Note: the PDK is modified. The flow below ran on IHP SG13G2 with a modified .lib file, in which the cells' delays, pin capacitances and power were randomly rescaled. The results are therefore not those of the original IHP SG13G2. The other PDK files (.lef, .gds, wire RC) are unchanged.

`src/rtl/wino_pkg.sv`:
```
// Shared constants for the winograd1d F(2,3) datapath: tile geometry, default sample width
// and the tile-feeder state encoding.
package wino_pkg;

  localparam int unsigned WINO_DATA_W = 32;  // default sample/weight width
  localparam int unsigned TILE_N      = 4;   // samples per input tile
  localparam int unsigned STRIDE      = 2;   // new samples between overlapping tiles
  localparam int unsigned KERN_N      = 3;   // kernel taps

  // Tile-feeder states, plain constants so older tools can consume them too.
  typedef logic [1:0] feed_state_t;
  localparam feed_state_t EMPTY  = 2'd0;  // row start, no samples held
  localparam feed_state_t PRIME  = 2'd1;  // collecting the first full tile of a row
  localparam feed_state_t STEADY = 2'd2;  // overlapping tiles, STRIDE new samples each

endpackage

```
`src/rtl/wino_window_shift.sv`:
```
// Sample window for the tile feeder: DEPTH-entry shift register, new sample enters the top
// entry (index DEPTH-1), index 0 is the oldest. Synchronous clear wins over shift.
module wino_window_shift #(
  parameter int unsigned DATA_W = 32,
  parameter int unsigned DEPTH  = 4
) (
  input  logic                          clk_i,
  input  logic                          rst_ni,
  input  logic                          clear_i,
  input  logic                          shift_i,
  input  logic [DATA_W-1:0]             data_i,
  output logic [DEPTH-1:0][DATA_W-1:0]  win_o
);

  logic [DEPTH-1:0][DATA_W-1:0] win_d, win_q;

  // Next window: clear on row end, otherwise shift one sample in.
  always_comb begin
    win_d = win_q;
    if (clear_i) begin
      win_d = '0;
    end else if (shift_i) begin
      win_d = {data_i, win_q[DEPTH-1:1]};
    end
  end

  // Window storage.
  always_ff @(posedge clk_i or negedge rst_ni) begin
    if (!rst_ni) begin
      win_q <= '0;
    end else begin
      win_q <= win_d;
    end
  end

  assign win_o = win_q;

endmodule

```
`src/rtl/winograd1d_tile_feeder.sv`:
```
// Upstream stage of winograd1d F(2,3): turns a serial sample stream into overlapping
// 4-sample tiles (stride 2) with a held 3-tap kernel. Rows are independent; the last tile
// of a row is zero-padded on the right when incomplete.
// Optional build macro WINO_FEED_STATS_EN adds tile_cnt/row_cnt handshake counters.
module winograd1d_tile_feeder
  import wino_pkg::*;
#(
  parameter int unsigned DATA_W = WINO_DATA_W
) (
  input  logic              clk,
  input  logic              rst_n,
  input  logic              s_valid,
  output logic              s_ready,
  input  logic [DATA_W-1:0] s_data,
  input  logic              s_last,
  input  logic              w_load,
  input  logic [DATA_W-1:0] w_in1,
  input  logic [DATA_W-1:0] w_in2,
  input  logic [DATA_W-1:0] w_in3,
  output logic              m_valid,
  input  logic              m_ready,
  output logic [DATA_W-1:0] m_x1,
  output logic [DATA_W-1:0] m_x2,
  output logic [DATA_W-1:0] m_x3,
  output logic [DATA_W-1:0] m_x4,
  output logic [DATA_W-1:0] m_w1,
  output logic [DATA_W-1:0] m_w2,
  output logic [DATA_W-1:0] m_w3,
  output logic              m_last
`ifdef WINO_FEED_STATS_EN
  ,
  output logic [31:0]       tile_cnt,
  output logic [15:0]       row_cnt
`endif
);

  feed_state_t state_d, state_q;
  logic [1:0]  nc_d, nc_q;  // new samples since the last tile (or row start)

  logic [TILE_N-1:0][DATA_W-1:0] win;      // held window, [0] oldest
  logic [TILE_N-1:0][DATA_W-1:0] shifted;  // window including this cycle's sample
  logic [TILE_N-1:0][DATA_W-1:0] tile_new;
  logic [TILE_N-1:0][DATA_W-1:0] tile_d, tile_q;
  logic [KERN_N-1:0][DATA_W-1:0] w_d, w_q;

  logic       m_valid_d, m_valid_q;
  logic       m_last_d, m_last_q;
  logic       accept;
  logic       tile_full;
  logic       load_tile;
  logic       win_clear;
  logic       win_shift;
  logic       handshake;
  logic [2:0] v_cnt;  // valid samples that the emitted tile carries

  // A pending tile is never overwritten: input only flows when the output slot frees up.
  assign s_ready   = !m_valid_q | m_ready;
  assign accept    = s_valid & s_ready;
  assign handshake = m_valid_q & m_ready;
  assign shifted   = {s_data, win[3], win[2], win[1]};

  wino_window_shift #(
    .DATA_W (DATA_W),
    .DEPTH  (TILE_N)
  ) u_window (
    .clk_i   (clk),
    .rst_ni  (rst_n),
    .clear_i (win_clear),
    .shift_i (win_shift),
    .data_i  (s_data),
    .win_o   (win)
  );

  // Row FSM and new-sample counter; decides when a tile is complete.
  always_comb begin
    state_d   = state_q;
    nc_d      = nc_q;
    tile_full = 1'b0;
    v_cnt     = 3'd4;
    case (state_q)
      EMPTY: begin
        v_cnt = 3'd1;
        if (accept) begin
          state_d = PRIME;
          nc_d    = 2'd1;
        end
      end
      PRIME: begin
        v_cnt = {1'b0, nc_q} + 3'd1;
        if (accept) begin
          if (nc_q == 2'(TILE_N - 1)) begin
            tile_full = 1'b1;
            state_d   = STEADY;
            nc_d      = 2'd0;
          end else begin
            nc_d = nc_q + 2'd1;
          end
        end
      end
      STEADY: begin
        if (accept) begin
          if (nc_q == 2'(STRIDE - 1)) begin
            tile_full = 1'b1;
            nc_d      = 2'd0;
          end else begin
            // One new sample past the previous tile's overlap: three real samples.
            v_cnt = 3'd3;
            nc_d  = nc_q + 2'd1;
          end
        end
      end
      default: begin
        state_d = EMPTY;
        nc_d    = 2'd0;
      end
    endcase
    // Row end: restart cleanly, nothing carries into the next row.
    if (accept && s_last) begin
      state_d = EMPTY;
      nc_d    = 2'd0;
    end
  end

  assign load_tile = accept & (tile_full | s_last);
  assign win_clear = accept & s_last;
  assign win_shift = accept & !s_last;

  // Left-align the valid samples of a short final tile and zero the tail.
  always_comb begin
    tile_new = shifted;
    case (v_cnt)
      3'd1:    tile_new = {{(3 * DATA_W){1'b0}}, shifted[3]};
      3'd2:    tile_new = {{(2 * DATA_W){1'b0}}, shifted[3], shifted[2]};
      3'd3:    tile_new = {{DATA_W{1'b0}}, shifted[3], shifted[2], shifted[1]};
      default: tile_new = shifted;
    endcase
  end

  // Output tile slot: reload on a new tile, drop valid on a bare handshake, else hold.
  always_comb begin
    tile_d    = tile_q;
    m_last_d  = m_last_q;
    m_valid_d = m_valid_q;
    if (load_tile) begin
      tile_d    = tile_new;
      m_last_d  = s_last;
      m_valid_d = 1'b1;
    end else if (handshake) begin
      m_valid_d = 1'b0;
    end
  end

  // Kernel latch: only at a row boundary with nothing in flight, so a tile never mixes weights.
  always_comb begin
    w_d = w_q;
    if (w_load && (state_q == EMPTY) && !m_valid_q) begin
      w_d = {w_in3, w_in2, w_in1};
    end
  end

  // State, tile and kernel registers.
  always_ff @(posedge clk or negedge rst_n) begin
    if (!rst_n) begin
      state_q   <= EMPTY;
      nc_q      <= 2'd0;
      tile_q    <= '0;
      m_last_q  <= 1'b0;
      m_valid_q <= 1'b0;
      w_q       <= '0;
    end else begin
      state_q   <= state_d;
      nc_q      <= nc_d;
      tile_q    <= tile_d;
      m_last_q  <= m_last_d;
      m_valid_q <= m_valid_d;
      w_q       <= w_d;
    end
  end

  assign m_valid = m_valid_q;
  assign m_last  = m_last_q;
  assign m_x1    = tile_q[0];
  assign m_x2    = tile_q[1];
  assign m_x3    = tile_q[2];
  assign m_x4    = tile_q[3];
  assign m_w1    = w_q[0];
  assign m_w2    = w_q[1];
  assign m_w3    = w_q[2];

`ifdef WINO_FEED_STATS_EN
  logic [31:0] tile_cnt_d, tile_cnt_q;
  logic [15:0] row_cnt_d, row_cnt_q;

  // Handshake counters, free-running with natural wrap.
  always_comb begin
    tile_cnt_d = tile_cnt_q;
    row_cnt_d  = row_cnt_q;
    if (handshake) begin
      tile_cnt_d = tile_cnt_q + 32'd1;
      if (m_last_q) begin
        row_cnt_d = row_cnt_q + 16'd1;
      end
    end
  end

  // Counter registers.
  always_ff @(posedge clk or negedge rst_n) begin
    if (!rst_n) begin
      tile_cnt_q <= 32'd0;
      row_cnt_q  <= 16'd0;
    end else begin
      tile_cnt_q <= tile_cnt_d;
      row_cnt_q  <= row_cnt_d;
    end
  end

  assign tile_cnt = tile_cnt_q;
  assign row_cnt  = row_cnt_q;
`endif

endmodule

```
`config.mk`:
```
export PLATFORM = ihp-sg13g2
export DESIGN_NAME = winograd1d_tile_feeder
export DESIGN_NICKNAME = d
export VERILOG_FILES = /design/src/rtl/wino_pkg.sv /design/src/rtl/wino_window_shift.sv /design/src/rtl/winograd1d_tile_feeder.sv
export SDC_FILE = /design/constraint.sdc
export NUM_CORES = 1
export LEC_CHECK = 0
export ABC_CLOCK_PERIOD_IN_PS = 1300
export BUFFER_PORTS_ARGS = -buffer_cell sg13g2_buf_2
export CORE_MARGIN = 20
export CORE_UTILIZATION = 55
export DETAILED_ROUTE_END_ITERATION = 16
export LIB_FILES = /design/modified/sg13g2_stdcell_typ_1p20V_25C.lib
export PLACE_DENSITY = 0.83
export SYNTH_ARGS = -nofsm -noshare
export SYNTH_HDL_FRONTEND = slang
export SYNTH_SLANG_ARGS = --single-unit
```
`constraint.sdc`:
```
create_clock -name clk -period 1.3 [get_ports clk]
set_input_delay 0.065 -clock clk [delete_from_list [all_inputs] [get_ports clk]]
set_output_delay 0.065 -clock clk [all_outputs]
set_load 0.03 [all_outputs]
```
`ihp-sg13g2_excerpts/config.mk`:
```
# Excerpt of ihp-sg13g2/config.mk
# A value set with ?= is a default, which the design's own settings replace.
export DONT_USE_CELLS += \
sg13g2_lgcp_1 \
sg13g2_sighold \
sg13g2_slgcp_1 \
sg13g2_dfrbp_2
export IO_PLACER_V ?= Metal2
export IO_PLACER_H ?= Metal3
export MIN_ROUTING_LAYER    ?= Metal2
export MAX_ROUTING_LAYER    ?= Metal5
```
`ihp-sg13g2_excerpts/tech.lef`:
```
# Excerpt of ihp-sg13g2/lef/sg13g2_tech.lef
LAYER Metal2
  TYPE ROUTING ;
  DIRECTION VERTICAL ;
  PITCH 0.48 ;
  WIDTH 0.20 ;
END Metal2
LAYER Metal3
  TYPE ROUTING ;
  DIRECTION HORIZONTAL ;
  PITCH 0.42 ;
  WIDTH 0.20 ;
END Metal3
LAYER Metal4
  TYPE ROUTING ;
  DIRECTION VERTICAL ;
  PITCH 0.48 ;
  WIDTH 0.20 ;
END Metal4
LAYER Metal5
  TYPE ROUTING ;
  DIRECTION HORIZONTAL ;
  PITCH 0.42 ;
  WIDTH 0.20 ;
END Metal5
# Excerpt of ihp-sg13g2/lef/sg13g2_stdcell.lef
SITE CoreSite
  CLASS CORE ;
  SIZE 0.48 BY 3.78 ;
END CoreSite
```
`ihp-sg13g2_excerpts/setRC.tcl`:
```
# Excerpt of ihp-sg13g2/setRC.tcl
# kohm/um and pF/um, for estimates until the routed wires are extracted.
set_layer_rc -layer Metal2 -resistance 2.53519E-03 -capacitance 1.69121E-04
set_layer_rc -layer Metal3 -resistance 1.54329E-03 -capacitance 1.82832E-04
set_layer_rc -layer Metal4 -resistance 6.31424E-04 -capacitance 1.66454E-04
set_layer_rc -layer Metal5 -resistance 6.84051E-04 -capacitance 8.57431E-05
set_wire_rc -signal -resistance 2.07259E-03 -capacitance 1.73072E-04
set_wire_rc -clock -resistance 2.48603E-03 -capacitance 1.44812E-04
```
`ihp-sg13g2_excerpts/modified/cells.lib`:
```
/* Modified .lib (not the original IHP SG13G2 values) */
/* An excerpt, not the whole library; the values are the modified ones that the flow read. It holds,
   for a selection of cell families, the type with the most total area after synthesis. Some cells
   of the worst setup path after synthesis are included. Some of that path's arcs have their delay
   table, with only the index points near the path's slews and loads. Of an arc's conditions, only
   those that set its delay on the path are kept. Further tables are examples, with their first few
   index points only. Other cells, attributes and tables are omitted. */
/* /design/modified/sg13g2_stdcell_typ_1p20V_25C.lib (modified) */
library (sg13g2_stdcell_typ_1p20V_25C) {
  delay_model : table_lookup;
  capacitive_load_unit (1,pf);
  leakage_power_unit : "1pW";
  time_unit : "1ns";
  voltage_unit : "1V";
  input_threshold_pct_fall : 50;
  input_threshold_pct_rise : 50;
  nom_voltage : 1.2;
  output_threshold_pct_fall : 50;
  output_threshold_pct_rise : 50;
  slew_lower_threshold_pct_fall : 20;
  slew_lower_threshold_pct_rise : 20;
  slew_upper_threshold_pct_fall : 80;
  slew_upper_threshold_pct_rise : 80;
  power_lut_template (POWER_7x7ds1) {
    variable_1 : input_transition_time;
    variable_2 : total_output_net_capacitance;
  }
  lu_table_template (TIMING_DELAY_7x7ds1) {
    variable_1 : input_net_transition;
    variable_2 : total_output_net_capacitance;
  }
  power_lut_template (passive_POWER_7x1ds1) {
    variable_1 : input_transition_time;
  }
  cell (sg13g2_a21oi_2) {
    area : 14.5152;
    pin (Y) {
      direction : "output";
      function : "!((A1*A2)+B1)";
      timing () {
        related_pin : "A1";
        timing_sense : negative_unate;
        timing_type : combinational;
        cell_rise (TIMING_DELAY_7x7ds1) {
          index_1 ("0.0186, 0.0966, 0.174");
          index_2 ("0.001, 0.0468, 0.078");
          values ( \
            "0.0379934, 0.158883, 0.239412", \
            "0.0598951, 0.187695, 0.268633", \
            "0.0714132, 0.211839, 0.293795" \
          );
        }
      }
    }
    pin (A1) {
      direction : "input";
      capacitance : 0.00575491;
    }
    pin (A2) {
      direction : "input";
      capacitance : 0.00601948;
    }
    pin (B1) {
      direction : "input";
      capacitance : 0.00558371;
    }
  }
  cell (sg13g2_a22oi_1) {
    area : 10.8486;
    cell_leakage_power : 342.997;
    pin (Y) {
      direction : "output";
      function : "!((A1*A2)+(B1*B2))";
    }
    pin (A1) {
      direction : "input";
      capacitance : 0.00307257;
    }
    pin (A2) {
      direction : "input";
      capacitance : 0.00306473;
    }
    pin (B1) {
      direction : "input";
      capacitance : 0.00300749;
    }
    pin (B2) {
      direction : "input";
      capacitance : 0.00298524;
    }
  }
  cell (sg13g2_and2_1) {
    area : 9.072;
    cell_leakage_power : 187.15;
    pin (X) {
      direction : "output";
      function : "(A*B)";
      timing () {
        related_pin : "B";
        timing_sense : positive_unate;
        timing_type : combinational;
        cell_fall (TIMING_DELAY_7x7ds1) {
          index_1 ("0.174, 0.3294, 0.6408");
          index_2 ("0.001, 0.0234");
          values ( \
            "0.120862, 0.179861", \
            "0.154212, 0.216689", \
            "0.199945, 0.269128" \
          );
        }
      }
    }
    pin (A) {
      direction : "input";
      capacitance : 0.00259341;
    }
    pin (B) {
      direction : "input";
      capacitance : 0.00258684;
    }
  }
  cell (sg13g2_buf_16) {
    area : 45.36;
    pin (X) {
      direction : "output";
      function : "A";
      timing () {
        related_pin : "A";
        timing_sense : positive_unate;
        timing_type : combinational;
        cell_rise (TIMING_DELAY_7x7ds1) {
          index_1 ("0.0186, 0.0966, 0.174, 0.3294");
          index_2 ("0.001, 0.3744");
          values ( \
            "0.0559696, 0.129942", \
            "0.09361, 0.168776", \
            "0.118026, 0.195208", \
            "0.153532, 0.234971" \
          );
        }
      }
    }
    pin (A) {
      direction : "input";
      capacitance : 0.0182434;
    }
  }
  cell (sg13g2_buf_8) {
    area : 23.5872;
    cell_leakage_power : 1523.92;
    pin (X) {
      direction : "output";
      function : "A";
    }
    pin (A) {
      direction : "input";
      capacitance : 0.00916538;
    }
  }
  cell (sg13g2_dfrbpq_1) {
    area : 48.9888;
    cell_leakage_power : 1138.45;
    pin (Q) {
      direction : "output";
      function : "IQ";
      timing () {
        related_pin : "CLK";
        timing_sense : non_unate;
        timing_type : rising_edge;
        cell_rise (TIMING_DELAY_7x7ds1) {
          index_1 ("0.0186, 0.0966");
          index_2 ("0.039, 0.0648");
          values ( \
            "0.296657, 0.377151", \
            "0.33951, 0.419604" \
          );
        }
      }
    }
    pin (CLK) {
      direction : "input";
      capacitance : 0.00296356;
      internal_power () {
        rise_power (passive_POWER_7x1ds1) {
          index_1 ("0.0186, 0.0966");
          values ( \
            "0.0141399, 0.0136454" \
          );
        }
      }
    }
    pin (D) {
      direction : "input";
      capacitance : 0.00151899;
    }
    pin (RESET_B) {
      direction : "input";
      capacitance : 0.00544273;
    }
    ff (IQ,IQN) {
      clear : "RESET_B'";
      clocked_on : "CLK";
      next_state : "D";
    }
  }
  cell (sg13g2_inv_1) {
    area : 5.4432;
    cell_leakage_power : 157.508;
    pin (Y) {
      direction : "output";
      function : "!(A)";
      timing () {
        related_pin : "A";
        timing_sense : negative_unate;
        timing_type : combinational;
        cell_rise (TIMING_DELAY_7x7ds1) {
          index_1 ("0.0186, 0.0966, 0.174");
          index_2 ("0.001, 0.0234");
          values ( \
            "0.0287906, 0.118856", \
            "0.0557668, 0.178331", \
            "0.069243, 0.225442" \
          );
        }
      }
    }
    pin (A) {
      direction : "input";
      capacitance : 0.00260938;
    }
  }
  cell (sg13g2_mux2_1) {
    area : 18.144;
    cell_leakage_power : 477.898;
    pin (X) {
      direction : "output";
      function : "(!S*A0)+(S*A1)";
      timing () {
        related_pin : "A0";
        timing_sense : positive_unate;
        timing_type : combinational;
        cell_rise (TIMING_DELAY_7x7ds1) {
          index_1 ("0.0186, 0.0966, 0.174");
          index_2 ("0.001, 0.0234, 0.039");
          values ( \
            "0.0699862, 0.132546, 0.171869", \
            "0.101446, 0.1643, 0.203709", \
            "0.122854, 0.1865, 0.226035" \
          );
        }
      }
    }
    pin (A0) {
      direction : "input";
      capacitance : 0.00278055;
    }
    pin (A1) {
      direction : "input";
      capacitance : 0.00288461;
    }
    pin (S) {
      direction : "input";
      capacitance : 0.00505031;
    }
  }
  cell (sg13g2_nand2_1) {
    area : 7.2576;
    cell_leakage_power : 141.367;
    pin (Y) {
      direction : "output";
      function : "!(A*B)";
      internal_power () {
        related_pin : "B";
        rise_power (POWER_7x7ds1) {
          index_1 ("0.0186, 0.0966, 0.174");
          index_2 ("0.001, 0.0234, 0.039");
          values ( \
            "0.00209078, 0.00224892, 0.00222247", \
            "0.00192727, 0.00210301, 0.00210858", \
            "0.00205197, 0.00203692, 0.00207669" \
          );
        }
      }
    }
    pin (A) {
      direction : "input";
      capacitance : 0.00354969;
    }
    pin (B) {
      direction : "input";
      capacitance : 0.00366309;
    }
  }
  cell (sg13g2_nand2b_2) {
    area : 14.5152;
    pin (Y) {
      direction : "output";
      function : "!(!A_N*B)";
      timing () {
        related_pin : "B";
        timing_sense : negative_unate;
        timing_type : combinational;
        cell_fall (TIMING_DELAY_7x7ds1) {
          index_1 ("0.174, 0.3294");
          index_2 ("0.001, 0.0468, 0.078");
          values ( \
            "0.0813286, 0.278444, 0.375083", \
            "0.102756, 0.354648, 0.467405" \
          );
        }
      }
    }
    pin (A_N) {
      direction : "input";
      capacitance : 0.00270561;
    }
    pin (B) {
      direction : "input";
      capacitance : 0.00690726;
    }
  }
  cell (sg13g2_nand3_1) {
    area : 9.072;
    pin (Y) {
      direction : "output";
      function : "!(A*B*C)";
      timing () {
        related_pin : "B";
        timing_sense : negative_unate;
        timing_type : combinational;
        cell_fall (TIMING_DELAY_7x7ds1) {
          index_1 ("0.0186, 0.0966, 0.174");
          index_2 ("0.001, 0.0234");
          values ( \
            "0.071975, 0.254668", \
            "0.107056, 0.301138", \
            "0.13019, 0.343725" \
          );
        }
      }
    }
    pin (A) {
      direction : "input";
      capacitance : 0.00354212;
    }
    pin (B) {
      direction : "input";
      capacitance : 0.00370167;
    }
    pin (C) {
      direction : "input";
      capacitance : 0.00366438;
    }
  }
  cell (sg13g2_nor2_1) {
    area : 7.2576;
    cell_leakage_power : 133.507;
    pin (Y) {
      direction : "output";
      function : "!(A+B)";
      timing () {
        related_pin : "A";
        timing_sense : negative_unate;
        timing_type : combinational;
        cell_rise (TIMING_DELAY_7x7ds1) {
          index_1 ("0.0186, 0.0966, 0.174");
          index_2 ("0.001, 0.0234, 0.039");
          values ( \
            "0.0566297, 0.233438, 0.35464", \
            "0.0885743, 0.275454, 0.397063", \
            "0.105932, 0.312115, 0.435275" \
          );
        }
      }
    }
    pin (A) {
      direction : "input";
      capacitance : 0.00349678;
    }
    pin (B) {
      direction : "input";
      capacitance : 0.00335692;
    }
  }
  cell (sg13g2_o21ai_1) {
    area : 9.072;
    cell_leakage_power : 154.501;
    pin (Y) {
      direction : "output";
      function : "!((A1+A2)*B1)";
      timing () {
        related_pin : "B1";
        timing_sense : negative_unate;
        timing_type : combinational;
        when : "(!A1 * A2)";
        cell_rise (TIMING_DELAY_7x7ds1) {
          index_1 ("0.0186, 0.0966, 0.174");
          index_2 ("0.001, 0.0234, 0.039");
          values ( \
            "0.0214933, 0.0851677, 0.128044", \
            "0.0409934, 0.12075, 0.164558", \
            "0.0512601, 0.150429, 0.197826" \
          );
        }
      }
      internal_power () {
        related_pin : "B1";
        rise_power (POWER_7x7ds1) {
          index_1 ("0.0186, 0.0966");
          index_2 ("0.001, 0.0234, 0.039");
          values ( \
            "0.00169162, 0.0022046, 0.00219698", \
            "0.00153842, 0.00196884, 0.00200777" \
          );
        }
      }
    }
    pin (A1) {
      direction : "input";
      capacitance : 0.00455159;
    }
    pin (A2) {
      direction : "input";
      capacitance : 0.00450981;
    }
    pin (B1) {
      direction : "input";
      capacitance : 0.004333;
    }
  }
}
```
The following results are with the modified .lib, not the original.
### Cells and area after synthesis, for the excerpt's cell types

Instances and area
* dfrbpq_1: count 326, area of all instances 15970.3 sq um
* nand2_1: count 274, area of all instances 1988.6 sq um
* o21ai_1: count 199, area of all instances 1805.3 sq um
* mux2_1: count 96, area of all instances 1741.8 sq um
* a22oi_1: count 98, area of all instances 1063.2 sq um
* buf_8: count 30, area of all instances 707.6 sq um
* inv_1: count 67, area of all instances 364.7 sq um
* buf_16: count 7, area of all instances 317.5 sq um
* nand3_1: count 34, area of all instances 308.4 sq um
* nor2_1: count 14, area of all instances 101.6 sq um
* nand2b_2: count 2, area of all instances 29.0 sq um
* and2_1: count 3, area of all instances 27.2 sq um
* a21oi_2: count 1, area of all instances 14.5 sq um
* types not in the excerpt (15): count 242, area of all instances 2580.1 sq um
* total: count 1393, area of all instances 27020.0 sq um

### Cell delays on the worst setup path before layout

OpenSTA, ideal clock, no wires.

* kind: reg-to-reg
* clock arrival at the launching flip-flop: 0.0000 ns

Arcs
* dfrbpq_1: timing arc CLK -> Q, transitions rise -> rise, input transition 0.0000 ns, fanout 3, load 0.0404 pF, arc delay 0.2908 ns, output arrival 0.2908 ns
* nand2b_2: timing arc B -> Y, transitions rise -> fall, input transition 0.1917 ns, fanout 5, load 0.0464 pF, arc delay 0.2851 ns, output arrival 0.5759 ns
* and2_1: timing arc B -> X, transitions fall -> fall, input transition 0.2320 ns, fanout 1, load 0.0038 pF, arc delay 0.1408 ns, output arrival 0.7167 ns
* buf_4: timing arc A -> X, transitions fall -> fall, input transition 0.0300 ns, fanout 6, load 0.0226 pF, arc delay 0.0829 ns, output arrival 0.7996 ns
* a21oi_2: timing arc A1 -> Y, transitions fall -> rise, input transition 0.0324 ns, fanout 2, load 0.0279 pF, arc delay 0.1135 ns, output arrival 0.9131 ns
* buf_16: timing arc A -> X, transitions rise -> rise, input transition 0.1264 ns, fanout 10, load 0.1301 pF, arc delay 0.1293 ns, output arrival 1.0424 ns
* buf_16: timing arc A -> X, transitions rise -> rise, input transition 0.0498 ns, fanout 10, load 0.0383 pF, arc delay 0.0784 ns, output arrival 1.1208 ns
* nand3_1: timing arc B -> Y, transitions rise -> fall, input transition 0.0249 ns, fanout 1, load 0.0042 pF, arc delay 0.1011 ns, output arrival 1.2220 ns
* o21ai_1: timing arc B1 -> Y, transitions fall -> rise, input transition 0.0812 ns, fanout 1, load 0.0015 pF, arc delay 0.0389 ns, output arrival 1.2609 ns

* arrival: 1.2609 ns
* required time: 1.1596 ns
* setup slack: -0.1013 ns

The following results are with the modified .lib, not the original.
==> metrics.txt <==
status=finished, violations left; failing checks=setup timing; Ports=361; xor/xnor share of the synthesized area=0; Post-DP HPWL=~52 mm; First-pass DRT Iterations=5; register area share after synthesis=0.591; worst hold-check path type=in -> reg; total leakage power=~1900 nW; Distinct cells, synth=28; CP startpoint kind=flip-flop; skew final=0.0150 ns; top post-synthesis cells by area=dfrbpq_1, nand2_1, o21ai_1, mux2_1, a22oi_1; Switching Share=0.242; post-synthesis mux area share=0.0645; largest net degree at the start of global routing=9; DR DRC count=0; vias in the first global route=13846; Peak VDD IR=20500 uV; period utilization=1.12; Max Clk Rate=just under 0.7 GHz; Worst Tran Pin Value=between 0.3 and 0.4 ns; clk slew on worst S/H paths=0.03 ns; HP Start=s_last; top-count cell post-synth=dfrbpq_1; Gate Count Post-Synth=about 1400; Critical R2R Launch=state_q[0]$_DFFE_PN0P_; Synthesized Nets=~1500; Die W=262 um; number of core rows=between 50 and 60; routability cong.=0.626; final setup fails=163; Clock Path Buffers=3; Starting DRT DRC Count=~1700; RSZ-0062 raised after global routing=true; n_taps=0; Clock Tree Root=buf_8; Synth-to-Final Area Change=42.5%; Power Internal=a little over 0.03 W; DR vias/cell=6.97; Yosys warning total=1; Logic pwr share=0.225; CTS tree=built; maxcap violations=0; Starting Density=0.567; Num CTS Buffers=50; ys flop type=dfrbpq_1; I/O Buffers=360; net switching power=roughly 0.0099 W; WL/cell=about 40 um; Sequential Power Share=0.547; initial antenna violation count=0; Netlist Area Pre-Place=27000 um^2; antenna-violating nets left=0; WS Path Type=reg -> reg; Final Max Slew Viols=0; final hold vios=0; setup ws final=-0.157 ns; largest area contributor in the netlist=dfrbpq_1; syn avg cell area=19.4 um^2; clock network fraction of total power=0.228; Nets=about 2300; global-route wire length before repair=113 mm; post-synthesis simple-gate area fraction=0.110; GRT Util Overall=0.143; signal arrival time at the worst endpoint=1.62 ns; clk sinks=about 330; DRT Wirelength=86.8 mm; Crit Path Max Fanout=8; crit path launch=state_q[0]$_DFFE_PN0P_; Max H-tree Level=3; post-synthesis compound-gate area fraction=0.151; minimum clock period=1.46 ns; Synth top cells by count=dfrbpq_1, nand2_1, o21ai_1; #FFs+latches synth=326; core area=47700 um^2; required time worst endpoint=1.46 ns; main combinational cell family by area after synthesis=compound AO/OA/AOI/OAI gates; antenna diode count=0; Slew HR=0.873; gr ovfl total=0; P per Cell Area=1060 nW/um^2; Place WS=-0.289 ns; worst skew pair latency=0.34 ns; setup TNS=-6.16 ns; Die H=262 um; layout cell share with drive strength beyond 1=0.298; Synth top area share=0.591; via count=15211; crit path capture type=flip-flop; max-fanout violation count=0; die area=about 68000 um^2
[through the flow]
step	hold slack, ns	cells	util	total power, W	cell area, um^2
finish	0.0287	2183	0.807	0.0409	38500
global route	0.0179	2183	0.807	0.0417	38500
CTS	0.00452	2150	0.778	0.0394	37100
detailed placement	0.255	1951	0.673	0.0298	32100
global placement	0.254	1945	0.672	0.0295	32100
floorplan	0.174	1393	-	0.0265	27000
[sequential cells by signal (all words and copies together), names as in the netlist]
register	count
m_x1	32
m_last	1
m_w1	32
u_window.win_o	96
nc_q	2
m_w3	32
m_valid	1
m_x2	32
m_w2	32
m_x4	32
state_q	2
m_x3	32
[path summary, 6_finish.rpt]
path	endpoint	slack, ns	depth (start not counted)
min in group asynchronous	u_window.win_o[125]$_DFFE_PN0P_	0.36	2
max in group asynchronous	m_w3[15]$_DFFE_PN0P_	0.23	6
min reg2reg	m_x3[11]$_DFFE_PN0P_	0.33	2
max	m_x1[19]$_DFFE_PN0P_	-0.16	8
max reg2reg	m_x1[19]$_DFFE_PN0P_	-0.16	8
min	nc_q[0]$_DFFE_PN0P_	0.03	4
[layer usage]
metal	vias to the layer above	global-route usage	wire length [um]
Metal5	-	0	310
Metal4	20	0.0123	9000
Metal3	1123	0.218	36700
Metal2	7374	0.359	40900
Metal1	6694	-	-
[layout by cell type, fill, tap and decap left out, types with 34 or more instances in the layout]
master         count
buf_8             88
mux2_1            96
buf_2            436
dlygate4sd3_1    129
buf_16            82
a21oi_1           71
o21ai_1          199
buf_1            161
nand2_1          272
nand3_1           34
a22oi_1           98
dfrbpq_1         321
inv_1             67
[kinds of logic after synthesis]
| group | after synthesis |
|---|---|
| multiplexers | 96 |
| buffers and inverters | 190 |
| flip-flops | 326 |
| AND/OR/NAND/NOR | 370 |
| AO/OA/AOI/OAI | 411 |
[layout make-up]
cell class	count	area, um^2
fill	1489	9180
multi-input combinational	877	8890
timing repair buffer	855	10900
clock buffer	57	2390
inverter	67	365
sequential	326	16000
clock inverter	1	7.26
[power by group through the flow]
| stage | sequential [W] | combinational, W | clock (W) |
|---|---|---|---|
| 3_3_place_gp | 0.0221 | 0.00744 | 0 |
| 2_1_floorplan | 0.0237 | 0.00279 | 0 |
| 6_report | 0.0224 | 0.00919 | 0.00933 |
| 4_1_cts | 0.0221 | 0.00820 | 0.00910 |
| 3_5_place_dp | 0.0222 | 0.00763 | 0 |
| 5_1_grt | 0.0224 | 0.00959 | 0.00963 |
[worst max-delay path: stages, from the launching register on]
cell and delay, ns:
dfrbpq_2 0.23, buf_2 0.15, and2_1 0.14, buf_2 0.12, buf_8 0.10, nand3b_1 0.18
a21oi_1 0.15, a221oi_1 0.08, o21ai_1 0.14
[timing repair]
action	in CTS	in global routing
resized for setup	63	108
hold endpoints to repair	216	0
endpoints found under the setup margin	212	225
setup buffers	12	39
pin swaps	22	44
hold buffers	129	0
No activity file was read; power rests on OpenSTA's default activity.
